$ cat src/rtl/priority_arbiter_seq_if.sv
// Handshake bundle between requesters and priority_arbiter_seq.
// The master side drives requests, priorities and the acknowledge;
// the slave side (the arbiter) returns the registered grant.
interface priority_arbiter_seq_if #(
   parameter int N         = 8,
   parameter int PRIO_BITS = 3,
   parameter int SEL_W     = $clog2(N)
);
   logic [N-1:0]           req_i;
   logic [N*PRIO_BITS-1:0] prio_i;
   logic                   ack_i;
   logic [N-1:0]           gnt_o;
   logic                   gnt_valid_o;
   logic [SEL_W-1:0]       sel_o;
   logic [PRIO_BITS-1:0]   prio_o;
   logic                   preempt_o;

   modport master (
      output req_i, prio_i, ack_i,
      input  gnt_o, gnt_valid_o, sel_o, prio_o, preempt_o
   );

   modport slave (
      input  req_i, prio_i, ack_i,
      output gnt_o, gnt_valid_o, sel_o, prio_o, preempt_o
   );
endinterface

$ cat src/rtl/priority_arbiter_seq.sv
// Registered, lockable N-way priority arbiter.
// The active request with the lowest prio value wins and keeps the grant
// until it acknowledges, drops its request, or is preempted after MAX_HOLD
// cycles while someone else waits (MAX_HOLD = 0 disables preemption).
// Optional feature macro PRIO_ARB_RR_EN: equal-priority ties rotate
// round-robin after the last holder; otherwise ties go to the lowest index.
module priority_arbiter_seq #(
   parameter int N         = 8,
   parameter int PRIO_BITS = 3,
   parameter int SEL_W     = $clog2(N),
   parameter int MAX_HOLD  = 16
) (
   input  logic                 clk_i,
   input  logic                 rst_i,
   priority_arbiter_seq_if.slave arb
);

   localparam int CNT_W = (MAX_HOLD > 1) ? $clog2(MAX_HOLD) : 1;
   localparam logic [CNT_W-1:0] HOLD_LAST = CNT_W'((MAX_HOLD > 0) ? MAX_HOLD - 1 : 0);

   localparam logic [0:0] IDLE  = 1'b0;
   localparam logic [0:0] GRANT = 1'b1;

   // Registered state and outputs
   logic [0:0]           state,     state_n;
   logic [CNT_W-1:0]     hold_cnt,  hold_n;
   logic [N-1:0]         gnt_q,     gnt_n;
   logic                 valid_q,   valid_n;
   logic [SEL_W-1:0]     sel_q,     sel_n;
   logic [PRIO_BITS-1:0] prio_q,    prio_n;
   logic                 preempt_q, preempt_n;
`ifdef PRIO_ARB_RR_EN
   logic [SEL_W-1:0]     rr_ptr,    rr_ptr_n;
`endif

   // Arbitration helpers
   logic [PRIO_BITS-1:0] prio_arr [N];
   logic [N-1:0]         arb_req;
   logic                 holder_req;
   logic                 others_req;
   logic                 release_ab;
   logic                 timeout;
   logic                 grant_now;
   logic                 win_found;
   logic [SEL_W-1:0]     win_idx;
   logic [PRIO_BITS-1:0] win_prio;

   for (genvar g = 0; g < N; g++) begin : g_prio
      assign prio_arr[g] = arb.prio_i[g*PRIO_BITS +: PRIO_BITS];
   end

   // The holder is released by ack or by abandoning its request; a timeout
   // applies only when the holder stays and somebody else is waiting.
   assign holder_req = arb.req_i[sel_q];
   assign others_req = |(arb.req_i & ~gnt_q);
   assign release_ab = arb.ack_i || !holder_req;
   assign timeout    = (state == GRANT) && (MAX_HOLD != 0) && (hold_cnt == HOLD_LAST)
                       && others_req && !release_ab;
   assign arb_req    = timeout ? (arb.req_i & ~gnt_q) : arb.req_i;

   // Winner search: lowest prio value, first candidate in scan order wins ties
   always_comb begin : winner_sel
      int               idx;
      logic [SEL_W-1:0] idx_s;
      idx       = 0;
      idx_s     = '0;
      win_found = 1'b0;
      win_idx   = '0;
      win_prio  = '0;
      for (int k = 1; k <= N; k++) begin
`ifdef PRIO_ARB_RR_EN
         // Scan starts just after the last holder and wraps N-1 -> 0
         idx = int'(rr_ptr) + k;
         if (idx >= N) idx = idx - N;
`else
         idx = k - 1;
`endif
         idx_s = SEL_W'(idx);
         if (arb_req[idx_s] && (!win_found || prio_arr[idx_s] < win_prio)) begin
            win_found = 1'b1;
            win_idx   = idx_s;
            win_prio  = prio_arr[idx_s];
         end
      end
   end

   // Next-state logic for the IDLE/GRANT controller and its outputs
   always_comb begin
      // NOTE: every signal gets a default first so no path leaves it unassigned (no latch).
      state_n   = state;
      hold_n    = hold_cnt;
      gnt_n     = gnt_q;
      valid_n   = valid_q;
      sel_n     = sel_q;
      prio_n    = prio_q;
      preempt_n = 1'b0;
`ifdef PRIO_ARB_RR_EN
      rr_ptr_n  = rr_ptr;
`endif
      grant_now = 1'b0;

      case (state)
         IDLE: begin
            grant_now = win_found;
         end
         GRANT: begin
            if (release_ab || timeout) begin
               if (win_found) begin
                  grant_now = 1'b1;
               end else begin
                  state_n = IDLE;
                  gnt_n   = '0;
                  valid_n = 1'b0;
                  hold_n  = '0;
               end
            end else if ((MAX_HOLD != 0) && (hold_cnt != HOLD_LAST)) begin
               hold_n = hold_cnt + 1'b1;
            end
         end
         default: begin
            state_n = IDLE;
         end
      endcase

      if (grant_now) begin
         state_n        = GRANT;
         gnt_n          = '0;
         gnt_n[win_idx] = 1'b1;
         valid_n        = 1'b1;
         sel_n          = win_idx;
         prio_n         = win_prio;
         hold_n         = '0;
         preempt_n      = timeout;
`ifdef PRIO_ARB_RR_EN
         rr_ptr_n       = win_idx;
`endif
      end
   end

   // State register with synchronous reset
   always_ff @(posedge clk_i) begin
      if (rst_i) begin
         // NOTE: sequential state uses non-blocking assignments so every register samples pre-edge values.
         state     <= IDLE;
         hold_cnt  <= '0;
         gnt_q     <= '0;
         valid_q   <= 1'b0;
         sel_q     <= '0;
         prio_q    <= '0;
         preempt_q <= 1'b0;
`ifdef PRIO_ARB_RR_EN
         rr_ptr    <= SEL_W'(N - 1);
`endif
      end else begin
         state     <= state_n;
         hold_cnt  <= hold_n;
         gnt_q     <= gnt_n;
         valid_q   <= valid_n;
         sel_q     <= sel_n;
         prio_q    <= prio_n;
         preempt_q <= preempt_n;
`ifdef PRIO_ARB_RR_EN
         rr_ptr    <= rr_ptr_n;
`endif
      end
   end

   assign arb.gnt_o       = gnt_q;
   assign arb.gnt_valid_o = valid_q;
   assign arb.sel_o       = sel_q;
   assign arb.prio_o      = prio_q;
   assign arb.preempt_o   = preempt_q;

endmodule

$ cat src/flat_wrapper.sv
// flat-port wrapper written by rule: the top's interface ports become plain ports
module priority_arbiter_seq_flat 
#(
   parameter int N         = 8,
   parameter int PRIO_BITS = 3,
   parameter int SEL_W     = $clog2(N),
   parameter int MAX_HOLD  = 16
)
  (clk_i, rst_i, arb_req_i, arb_prio_i, arb_ack_i, arb_gnt_o, arb_gnt_valid_o, arb_sel_o, arb_prio_o, arb_preempt_o);
  priority_arbiter_seq_if #(.N(N), .PRIO_BITS(PRIO_BITS), .SEL_W(SEL_W)) arb_i ();
  input  logic clk_i;
  input  logic rst_i;
  input wire logic [$bits(arb_i.req_i)-1:0] arb_req_i;
  input wire logic [$bits(arb_i.prio_i)-1:0] arb_prio_i;
  input wire logic [$bits(arb_i.ack_i)-1:0] arb_ack_i;
  output wire logic [$bits(arb_i.gnt_o)-1:0] arb_gnt_o;
  output wire logic [$bits(arb_i.gnt_valid_o)-1:0] arb_gnt_valid_o;
  output wire logic [$bits(arb_i.sel_o)-1:0] arb_sel_o;
  output wire logic [$bits(arb_i.prio_o)-1:0] arb_prio_o;
  output wire logic [$bits(arb_i.preempt_o)-1:0] arb_preempt_o;
  assign arb_i.req_i = arb_req_i;
  assign arb_i.prio_i = arb_prio_i;
  assign arb_i.ack_i = arb_ack_i;
  assign arb_gnt_o = arb_i.gnt_o;
  assign arb_gnt_valid_o = arb_i.gnt_valid_o;
  assign arb_sel_o = arb_i.sel_o;
  assign arb_prio_o = arb_i.prio_o;
  assign arb_preempt_o = arb_i.preempt_o;
  priority_arbiter_seq #(.N(N), .PRIO_BITS(PRIO_BITS), .SEL_W(SEL_W), .MAX_HOLD(MAX_HOLD)) u_core (.clk_i(clk_i), .rst_i(rst_i), .arb(arb_i));
endmodule
$ cat config.mk
export PLATFORM = ihp-sg13g2
export DESIGN_NAME = priority_arbiter_seq_flat
export DESIGN_NICKNAME = d
export VERILOG_FILES = /design/src/rtl/priority_arbiter_seq_if.sv /design/src/rtl/priority_arbiter_seq.sv /design/src/flat_wrapper.sv
export SDC_FILE = /design/constraint.sdc
export NUM_CORES = 1
export LEC_CHECK = 0
export BUFFER_PORTS_ARGS = -buffer_cell sg13g2_buf_2
export CORE_MARGIN = 17
export CORE_UTILIZATION = 50
export DETAILED_ROUTE_END_ITERATION = 10
export PLACE_DENSITY = 0.84
export SYNTH_ARGS = -nofsm -noshare
export SYNTH_HDL_FRONTEND = slang
export SYNTH_SLANG_ARGS = --single-unit
$ cat constraint.sdc
create_clock -name clk_i -period 4.6 [get_ports clk_i]
set_input_delay 0 -clock clk_i [delete_from_list [all_inputs] [get_ports clk_i]]
set_output_delay 0 -clock clk_i [all_outputs]
set_load 0.02 [all_outputs]
==> results.sh, run 1 <==
export IMPL_grt_overflow_total=0
export IMPL_yosysTopAreaCellShare=0.2604
export IMPL_ant_nets=0
export IMPL_number_of_top_level_pins=51
export IMPL_cp_required_ns=4.66
export IMPL_drt_drc_violations_left=0
export IMPL_cts_htree_levels=2
export IMPL_clkSinkCount=21
export IMPL_clock_tree_root_cell="sg13g2_buf_4"
export IMPL_grt_start_max_net_pins=9
export IMPL_cts_tree="done"
export IMPL_crit_path_max_incr_delay_ns=0.41
export IMPL_whs_path_depth=3
export IMPL_finalSetupTns_ns=0
export IMPL_layout_cell_area_non_filler_mm2=0.004605
export IMPL_vias=2539
export IMPL_netlist_top_cells_area="sg13g2_dfrbpq_1, sg13g2_o21ai_1, sg13g2_nand2_1, sg13g2_a21oi_1, sg13g2_nor2_1"
export IMPL_post_cts_resize_count=0
export IMPL_final_seq_area_mm2=0.001029
export IMPL_power_switching_mw=0.1437
export IMPL_coreArea_mm2=0.007679
export IMPL_post_cts_repair_setup_buffers=0
export IMPL_first_global_vias=2480
export IMPL_drv_fanout=0
export IMPL_synth_seq_cells=21
export IMPL_post_cts_hold_buffer_count=1
export IMPL_endpoints_failing_setup=0
export IMPL_post_synthesis_share_of_cell_area_spent_on_and_or_nand_and_nor_gates=0.4325
export IMPL_worstRegToRegCells=18
export IMPL_max_vdd_ir_drop_uv=559.3
export IMPL_outcome="complete, no violations"
export IMPL_timing_hold_violations_final=0
export IMPL_drt_iter0_drc=145
export IMPL_tritoncts_num_buffers=5
export IMPL_worstSkewPairLatency_ns=0.19
export IMPL_crit_type="reg2reg"
export IMPL_clockBufferDepth=2
export IMPL_final_period_minus_worst_setup_slack_ns=4.016
export IMPL_crit_path_top_delay_cell="sg13g2_a221oi_1"
export IMPL_worstPathArrival_ns=4.08
export IMPL_final_layout_size_suffix_gt1_frac=0.1453
export IMPL_first_pass_detailed_route_iteration_total=4
export IMPL_critical_path_sink_type="flip-flop"
export IMPL_post_drt_via_cell_ratio=6.254
export IMPL_p_per_area_mw_per_mm2=112.0
export IMPL_detail_route_wirelength_um=8724
export IMPL_cell_internal_pwr_mw=0.3718
export IMPL_synth_comb_area_leader="simple AND/OR/NAND/NOR gates"
export IMPL_synth_area_mux_share=0.02801
export IMPL_max_capacitance_violation_count=0
export IMPL_clock_skew_ns=0.004123
export IMPL_final_net_count=440
export IMPL_postSynthAreaPerCell_um2=11.94
export IMPL_power_frac_clock=0.160
export IMPL_power_frac_comb=0.306
export IMPL_drv_slew=0
export IMPL_synth_compound_area_share=0.2240
export IMPL_post_syn_instances=331
export IMPL_port_buffer_count=50
export IMPL_power_mw=0.5157
export IMPL_synth_lib_cells_used_distinct=29
export IMPL_yosysMostFrequentCell="sg13g2_nand2_1"
export IMPL_cp_buffers_inverters=0
export IMPL_synth_top_cells_by_count="sg13g2_nand2_1, sg13g2_o21ai_1, sg13g2_nor2_1, sg13g2_a21oi_1, sg13g2_inv_1"
export IMPL_n_antenna_cell=0
export IMPL_initial_core_util=0.5147
export IMPL_place_gp_congestion=0.5045
export IMPL_timing_hold_worst_start="arb_prio_i[22]"
export IMPL_startpoint_type="flip-flop"
export IMPL_detailed_place_area_mm2=0.004500
export IMPL_final_period_utilization=0.8731
export IMPL_areaGrowthSynthToFinish_pct=16.53
export IMPL_die_area_mm2=0.01510
export IMPL_timing_max_slew_rel_slack=0.8227
export IMPL_switching_share=0.2787
export IMPL_yosysSeqAreaShare=0.2604
export IMPL_count_of_inserted_tapcells=0
export IMPL_wl_per_cell_um=21.49
export IMPL_fp_dieH_um=122.9
export IMPL_worst_path_dominant_cell_family="compound AO/OA/AOI/OAI gates"
export IMPL_max_slew_worst_pin_slew_ns=0.4446
export IMPL_critical_path_reg2reg_startpoint="u_core.arb.sel_o[2]"
export IMPL_critical_path_cell_chain="mux4_1, nor2_1, nor4_2, nand3_1, a22oi_1, nand3_1, a22oi_1, o21ai_1, o21ai_1, nor4_2, a22oi_1, a21o_1, nor4_2, nor4_2, o21ai_1, a221oi_1, or2_1, o21ai_1"
export IMPL_achievable_frequency_mhz=249.0
export IMPL_grt_antenna_before_repair=0
export IMPL_prevailing_post_synth_register_cell="sg13g2_dfrbpq_1"
export IMPL_globalRouteTotalUtil=0.07844
export IMPL_power_leakage_nw=208.7
export IMPL_multiInputGateArea_mm2=0.002705
export IMPL_ys_warnings_count=1
export IMPL_syn_cell_area_mm2=0.003952
export IMPL_critical_path_peak_fanout=8
export IMPL_hold_end="u_core.arb.prio_o[1]"
export IMPL_placementRows=23
export IMPL_timing_hold_worst_class="in2reg"
export IMPL_grt_first_pass_wirelength_um=14280
export IMPL_ff2ff_setup_slack_ns=0.58
export IMPL_clk_pin_slew_ns=0.04
export IMPL_post_dp_hpwl_um=7275
export IMPL_fp_dieW_um=122.9
export IMPL_fillers=436
export IMPL_rsz0062_at_grt="false"
export IMPL_synth_largest_area_cell="sg13g2_dfrbpq_1"
export IMPL_regToRegEndpoint="u_core.arb.gnt_o[4]"
export IMPL_sequentialPowerShare=0.534
export IMPL_synthXorXnorAreaFrac=0
## flip-flops by register name, summed over array words and instances (netlist names)
| name | count |
|---|---|
| u_core.arb.sel_o | 3 |
| u_core.arb.gnt_valid_o | 1 |
| u_core.arb.preempt_o | 1 |
| u_core.hold_cnt | 4 |
| u_core.arb.prio_o | 3 |
| u_core.arb.gnt_o | 8 |
| u_core.state | 1 |
## metal layers
metal	GRT usage	wire length, um
Metal2	0.2073	4701
Metal5	0	0
Metal3	0.1175	3701
Metal4	0.0009282	321
## how the worst max path moves through the flow
| stage | startpoint | endpoint | slack, ns | cells after the start |
|---|---|---|---|---|
| finish | u_core.arb.sel_o[2] | u_core.arb.gnt_o[4] | 0.58 | 18 |
| global route | u_core.arb.sel_o[2] | u_core.arb.gnt_o[4] | 0.16 | 18 |
| CTS | u_core.arb.sel_o[2] | u_core.arb.gnt_o[4] | 0.62 | 18 |
| detailed placement | u_core.arb.sel_o[2] | u_core.arb.gnt_o[4] | 0.65 | 18 |
| global placement | u_core.arb.sel_o[2] | u_core.arb.gnt_o[3] | 0.88 | 18 |
| floorplan | u_core.arb.sel_o[2] | u_core.arb.gnt_o[0] | 1.37 | 22 |
## kinds of logic (layout without fill, tap and decap cells)
logic type             Yosys count  in the layout
multiplexers                     5              5
flip-flops                      21             21
AND/OR/NAND/NOR                185            185
AO/OA/AOI/OAI                   87             87
other                            1             21
buffers and inverters           32             87
## area by class of cell
cell class	instances	share of cell area
Timing Repair Buffer	55	0.1084
Tie cell	21	0.03310
Multi-Input combinational cell	277	0.5875
Sequential cell	21	0.2234
Inverter	24	0.02837
Clock inverter	3	0.003546
Clock buffer	5	0.01576
## cells in the final DEF, fill, tap and decap left out
master                count
sg13g2_a21oi_1           26
sg13g2_buf_1              4
sg13g2_or3_1              4
sg13g2_nor2b_1           17
sg13g2_mux4_1             1
sg13g2_nand2_1           35
sg13g2_nand2b_1          15
sg13g2_nor4_1             2
sg13g2_a221oi_1           9
sg13g2_and4_1             3
sg13g2_a21o_1             8
sg13g2_nand3b_1           5
sg13g2_a22oi_1           10
sg13g2_nor2_1            32
sg13g2_mux2_1             4
sg13g2_or4_1              3
sg13g2_tiehi             21
sg13g2_inv_1             27
sg13g2_and2_1             8
sg13g2_or2_1              6
sg13g2_buf_2             50
sg13g2_buf_4              5
sg13g2_nor4_2             4
sg13g2_nor3_1            18
sg13g2_o21ai_1           34
sg13g2_and3_1             7
sg13g2_nand4_1            4
sg13g2_nand3_1           22
sg13g2_dlygate4sd3_1      1
sg13g2_dfrbpq_1          21
## metrics by stage
stage / std cells / hold WS [ns] / util / setup WS, ns
after floorplan: 351 / 0.1303 / - / 1.365
after global placement: 397 / 0.1794 / 0.5860 / 0.8783
after detailed placement: 397 / 0.1820 / 0.5860 / 0.6537
after CTS: 406 / 0.04945 / 0.5997 / 0.6198
after global routing: 406 / 0.05816 / 0.5997 / 0.1649
final: 406 / 0.05407 / 0.5997 / 0.5837
## power by group through the flow
stage | Clock (mW) | Combinational [mW] | Sequential (mW)
floorplan | 0 | 0.105 | 0.284
global placement | 0 | 0.152 | 0.278
detailed placement | 0 | 0.155 | 0.278
CTS | 0.0840 | 0.156 | 0.275
global route | 0.0915 | 0.176 | 0.277
finish | 0.0826 | 0.158 | 0.275
## worst min-delay path, cell delays in order
cell and delay [ns]:
sg13g2_buf_2 0.08, sg13g2_nand3_1 0.05, sg13g2_nand3_1 0.07
Power figures use the tool's default switching activity.
==> run 2, diff against run 1 <==
--- a/config.mk
+++ b/config.mk
@@ -15 +15,2 @@
 export SYNTH_SLANG_ARGS = --single-unit
+export TNS_END_PERCENT = 20
==> constraint.sdc (replaced) <==
create_clock -name clk_i -period 4.6 [get_ports clk_i]
set_input_delay 0.92 -clock clk_i [delete_from_list [all_inputs] [get_ports clk_i]]
set_output_delay 0.92 -clock clk_i [all_outputs]
set_load 0.02 [all_outputs]
==> run 2 against run 1 <==
Net effect: total power up 0.82%; sequential share of layout area down 0.19 points; flip-flop and latch count unchanged; worst setup slack worse by 0.28 ns; clock power up 2%; global-route usage up 0.086 points; sequential power about the same; clock-buffer cell count unchanged; cell count up 1.5%; utilization up 0.52 points; critical endpoint unchanged.
==> results.sh, run 2 (synthesis results as in run 1) <==
export IMPL_max_slew_worst_pin_slew_ns=0.3591
export IMPL_clock_skew_ns=0.005017
export IMPL_worstRegToRegCells=20
export IMPL_p_per_area_mw_per_mm2=111.9
export IMPL_placementRows=23
export IMPL_startpoint_type="input pin"
export IMPL_final_period_utilization=0.9334
export IMPL_final_net_count=446
export IMPL_fp_dieW_um=122.9
export IMPL_ff2ff_setup_slack_ns=0.82
export IMPL_port_buffer_count=50
export IMPL_timing_max_slew_rel_slack=0.8568
export IMPL_achievable_frequency_mhz=232.9
export IMPL_max_capacitance_violation_count=0
export IMPL_first_pass_detailed_route_iteration_total=4
export IMPL_mostFrequentLayoutCell="sg13g2_buf_2"
export IMPL_largest_register_ff_count=8
export IMPL_hold_end="u_core.arb.prio_o[0]"
export IMPL_fp_dieH_um=122.9
export IMPL_drv_fanout=0
export IMPL_vias=2584
export IMPL_number_of_top_level_pins=51
export IMPL_worstSkewPairLatency_ns=0.19
export IMPL_drt_iter0_drc=127
export IMPL_final_period_minus_worst_setup_slack_ns=4.294
export IMPL_metal2_usage=0.2048
export IMPL_drt_drc_violations_left=0
export IMPL_cts_tree="done"
export IMPL_tritoncts_num_buffers=5
export IMPL_first_global_vias=2588
export IMPL_n_antenna_cell=0
export IMPL_placed_cells=399
export IMPL_cp_required_ns=4.67
export IMPL_gr_usage_metal3=0.1230
export IMPL_final_layout_size_suffix_gt1_frac=0.1505
export IMPL_post_drt_via_cell_ratio=6.272
export IMPL_power_leakage_nw=203.4
export IMPL_globalRouteTotalUtil=0.07931
export IMPL_coreArea_mm2=0.007679
export IMPL_whs_path_depth=2
export IMPL_wl_per_cell_um=21.67
export IMPL_multiInputGateArea_mm2=0.002705
export IMPL_cts_htree_levels=2
export IMPL_drv_slew=0
export IMPL_die_area_mm2=0.01510
export IMPL_timing_hold_worst_start="u_core.arb.prio_o[0]"
export IMPL_max_vdd_ir_drop_uv=554.4
export IMPL_hold_worst_slack_ns=0.3147
export IMPL_regToRegEndpoint="u_core.arb.gnt_o[4]"
export IMPL_initial_core_util=0.5147
export IMPL_detail_route_wirelength_um=8926
export IMPL_post_cts_resize_count=0
export IMPL_clkSinkCount=21
export IMPL_final_cell_mix="sg13g2_buf_2, sg13g2_nand2_1, sg13g2_o21ai_1, sg13g2_nor2_1, sg13g2_inv_1"
export IMPL_worstPathArrival_ns=4.36
export IMPL_clk_pin_slew_ns=0.05
export IMPL_timing_hold_worst_class="reg2reg"
export IMPL_crit_type="in2reg"
export IMPL_clock_tree_root_cell="sg13g2_buf_4"
export IMPL_grt_most_used_layer="Metal2"
export IMPL_post_dp_hpwl_um=7450
export IMPL_ant_nets=0
export IMPL_critical_path_reg2reg_startpoint="u_core.arb.sel_o[2]"
export IMPL_outcome="complete, no violations"
export IMPL_grt_first_pass_wirelength_um=14620
export IMPL_fraction_of_metal4_tracks_used_by_global_routing=0
export IMPL_grt_start_max_net_pins=9
export IMPL_grt_overflow_total=0
export IMPL_critical_path_sink_type="flip-flop"
export IMPL_power_mw=0.5199
export IMPL_final_seq_area_mm2=0.001029
export IMPL_endpoints_failing_setup=0
export IMPL_grt_antenna_before_repair=0
export IMPL_clockBufferDepth=2
export IMPL_fillers=455
export IMPL_areaGrowthSynthToFinish_pct=17.54
export IMPL_finish_cell_count_without_fillers=412
export IMPL_place_gp_congestion=0.5438
export IMPL_count_of_inserted_tapcells=0
export IMPL_critical_path_peak_fanout=8
export IMPL_timing_hold_violations_final=0
## run 2: cell types whose count changed in the layout (fill, tap and decap cells not counted)
| cell | delta |
|---|---|
| sg13g2_buf_1 | +4 |
| sg13g2_buf_2 | +3 |
| sg13g2_dlygate4sd3_1 | -1 |
## run 2: worst max-delay path by stage
stage	from	endpoint	cells past startpoint
finish	arb_req_i[3]	u_core.arb.gnt_o[4]	21
global route	arb_req_i[3]	u_core.arb.gnt_o[1]	21
CTS	arb_req_i[3]	u_core.arb.gnt_o[1]	20
detailed placement	arb_req_i[3]	u_core.arb.gnt_o[1]	20
global placement	arb_req_i[3]	u_core.arb.gnt_o[1]	20
floorplan	arb_req_i[3]	u_core.arb.gnt_o[0]	22
## run 2: power breakdown
part	total [mW]	switching (mW)	internal, mW
Sequential	0.276	0.0101	0.266
Clock	0.0841	0.0420	0.0420
Combinational	0.160	0.0954	0.0647
## run 2: layout make-up
cell class | count | area share
clock inverter | 3 | 0.003516
timing repair buffer | 61 | 0.1160
tie | 21 | 0.03281
sequential | 21 | 0.2215
multi-input combinational | 277 | 0.5824
inverter | 24 | 0.02813
clock buffer | 5 | 0.01563
## run 2: per-layer routing
| layer | wire length, um | part of all wire |
|---|---|---|
| Metal3 | 3829 | 0.43 |
| Metal4 | 315 | 0.035 |
| Metal5 | 0 | 0 |
| Metal2 | 4781 | 0.54 |
## run 2: what timing repair did
action                                  4_1_cts  5_1_grt
setup buffers                                 0        5
endpoints found under the setup margin        0       13
hold buffers                                  0        0
## run 2: metrics by stage
step / setup TNS (ns) / setup WS (ns) / instance area [um2] / util
2_1_floorplan: 0 / 0.7696 / 4097 / -
3_3_place_gp: 0 / 0.2691 / 4514 / 0.5879
3_5_place_dp: 0 / 0.08233 / 4514 / 0.5879
4_1_cts: 0 / 0.2822 / 4603 / 0.5995
5_1_grt: -0.2440 / -0.04476 / 4645 / 0.6049
6_report: 0 / 0.3062 / 4645 / 0.6049
## run 2: worst max-delay path, stage by stage
cell,delay [ns]
sg13g2_buf_2,0.08
sg13g2_mux4_1,0.17
sg13g2_nor2_1,0.04
sg13g2_nor4_2,0.32
sg13g2_and2_1,0.26
sg13g2_a221oi_1,0.13
sg13g2_buf_2,0.12
sg13g2_a21oi_1,0.12
sg13g2_a22oi_1,0.17
sg13g2_o21ai_1,0.27
sg13g2_o21ai_1,0.18
sg13g2_nor4_2,0.16
sg13g2_a22oi_1,0.17
sg13g2_a21o_1,0.24
sg13g2_or4_1,0.24
sg13g2_nand4_1,0.06
sg13g2_o21ai_1,0.08
sg13g2_a221oi_1,0.17
sg13g2_buf_1,0.18
sg13g2_or2_1,0.18
sg13g2_o21ai_1,0.10
==> run 3, diff against run 2 <==
Settings changed: CELL_PAD_IN_SITES_DETAIL_PLACEMENT set to 1, CELL_PAD_IN_SITES_GLOBAL_PLACEMENT set to 2, CORE_UTILIZATION 50 to 34, PLACE_DENSITY 0.84 to 0.94.
==> run 3 against run 2 <==
Net effect: global-route usage down 1.1 points; total power increased by 0.87%; sequential share of layout area fell by 0.16 points; critical endpoint is now u_core.arb.sel_o[2]; largest cell class unchanged.
==> results.sh, run 3 (synthesis results as in run 1) <==
export IMPL_outcome="complete, no violations"
export IMPL_coreArea_mm2=0.01138
export IMPL_grt_antenna_before_repair=0
export IMPL_fp_dieW_um=141.8
export IMPL_grt_overflow_total=0
export IMPL_cp_required_ns=4.65
export IMPL_final_cell_mix="sg13g2_buf_2, sg13g2_nand2_1, sg13g2_o21ai_1, sg13g2_nor2_1, sg13g2_inv_1"
export IMPL_globalRouteTotalUtil=0.06829
export IMPL_finalSetupTns_ns=0
export IMPL_final_seq_area_mm2=0.001029
export IMPL_detail_route_wirelength_um=9952
export IMPL_vias=2530
export IMPL_tritoncts_num_buffers=5
export IMPL_power_leakage_nw=391.3
export IMPL_post_drt_via_cell_ratio=6.096
export IMPL_ant_nets=0
export IMPL_final_period_utilization=0.9084
export IMPL_grt_start_max_net_pins=9
export IMPL_drt_drc_violations_left=0
export IMPL_critical_path_peak_fanout=8
export IMPL_critical_path_cell_chain="buf_2, nor2b_1, nor4_1, a21oi_1, and2_1, a221oi_1, a21oi_1, a22oi_1, o21ai_1, o21ai_1, nor4_2, a22oi_1, a21o_1, nor4_2, nor4_2, o21ai_1, a221oi_1, buf_1, nor3_1, a221oi_1"
export IMPL_crit_path_max_incr_delay_ns=0.25
export IMPL_largest_register_ff_count=8
export IMPL_clockBufferDepth=2
export IMPL_timing_max_slew_rel_slack=0.8657
export IMPL_worstSkewPairLatency_ns=0.19
export IMPL_drt_iter0_drc=109
export IMPL_timing_hold_worst_class="reg2reg"
export IMPL_die_area_mm2=0.02011
export IMPL_areaGrowthSynthToFinish_pct=18.41
export IMPL_clock_skew_ns=0.004377
export IMPL_post_dp_hpwl_um=8332
export IMPL_wl_per_cell_um=23.98
export IMPL_post_cts_repair_setup_buffers=0
export IMPL_drv_fanout=0
export IMPL_timing_hold_violations_final=0
export IMPL_final_layout_size_suffix_gt1_frac=0.1470
export IMPL_drv_slew=0
export IMPL_rsz0062_at_grt="false"
export IMPL_crit_type="in2reg"
export IMPL_final_period_minus_worst_setup_slack_ns=4.179
export IMPL_cts_htree_levels=2
export IMPL_worstPathArrival_ns=4.22
export IMPL_crit_path_top_delay_cell="sg13g2_a21o_1"
export IMPL_place_gp_congestion=0.4641
export IMPL_initial_core_util=0.3473
export IMPL_final_net_count=449
export IMPL_fp_dieH_um=141.8
export IMPL_mostFrequentLayoutCell="sg13g2_buf_2"
export IMPL_max_slew_worst_pin_slew_ns=0.3368
export IMPL_critical_path_sink_type="flip-flop"
export IMPL_first_global_vias=2667
export IMPL_achievable_frequency_mhz=239.3
export IMPL_multiInputGateArea_mm2=0.002705
export IMPL_n_antenna_cell=0
export IMPL_placementRows=28
export IMPL_post_cts_hold_buffer_count=0
export IMPL_clk_pin_slew_ns=0.04
export IMPL_power_mw=0.5245
export IMPL_port_buffer_count=50
export IMPL_max_vdd_ir_drop_uv=1262
export IMPL_clock_tree_root_cell="sg13g2_buf_4"
export IMPL_max_capacitance_violation_count=0
export IMPL_clkSinkCount=21
export IMPL_cts_tree="done"
export IMPL_first_pass_detailed_route_iteration_total=4
export IMPL_count_of_inserted_tapcells=0
export IMPL_p_per_area_mw_per_mm2=112.1
export IMPL_startpoint_type="input pin"
export IMPL_fillers=890
export IMPL_number_of_top_level_pins=51
export IMPL_grt_first_pass_wirelength_um=16200
export IMPL_post_route_worst_setup_slack_ns=0.4215
export IMPL_endpoints_failing_setup=0
export IMPL_post_cts_resize_count=0
export IMPL_detailedPlace_worstSlack_ns=0.07461
-- run 3: cell count changes in the layout (fill, tap and decap cells not counted) --
cell,change
sg13g2_buf_1,+4
sg13g2_buf_2,-2
sg13g2_buf_8,+1
-- run 3: through the flow --
stage / util / instances / hold WS, ns / area, um2
global route: 0.4112 / 415 / 0.3359 / 4679
finish: 0.4112 / 415 / 0.3116 / 4679
detailed placement: 0.3980 / 401 / 0.3059 / 4529
CTS: 0.4058 / 409 / 0.3199 / 4618
global placement: 0.3980 / 401 / 0.3009 / 4529
floorplan: - / 351 / 0.2942 / 4097
-- run 3: path summary, 6_finish.rpt --
check                      endpoint                   start  cells past startpoint  slack, ns
max reg2reg     u_core.arb.sel_o[2]     u_core.arb.sel_o[2]                     21       0.94
min          u_core.arb.gnt_valid_o  u_core.arb.gnt_valid_o                      2       0.31
min reg2reg  u_core.arb.gnt_valid_o  u_core.arb.gnt_valid_o                      2       0.31
max             u_core.arb.sel_o[2]            arb_req_i[0]                     20       0.42
-- run 3: final cells by class --
type / instances / area share
inverter: 24 / 0.02792
clock buffer: 5 / 0.01551
tie: 21 / 0.03257
timing repair buffer: 64 / 0.1225
multi-input combinational: 277 / 0.5781
clock inverter: 3 / 0.003490
sequential: 21 / 0.2199
-- run 3: metal layers --
metal / routed length, um / vias up / part of all wire / GRT usage
Metal3: 4561 / 17 / 0.46 / 0.1120
Metal5: 0 / - / 0 / 0
Metal4: 46 / 0 / 0.0046 / 0
Metal1: - / 1348 / - / -
Metal2: 5345 / 1165 / 0.54 / 0.1671
-- run 3: critical path, delay by kind of cell --
family / cells / cell delay, ns
simple gates: 7 / 0.91
buf+inv: 2 / 0.27
compound gates: 11 / 2.11
-- run 3: power breakdown --
part / internal, mW / switching, mW / total, mW
combinational: 0.0674 / 0.0976 / 0.165
clock: 0.0420 / 0.0411 / 0.0834
sequential: 0.266 / 0.0103 / 0.276
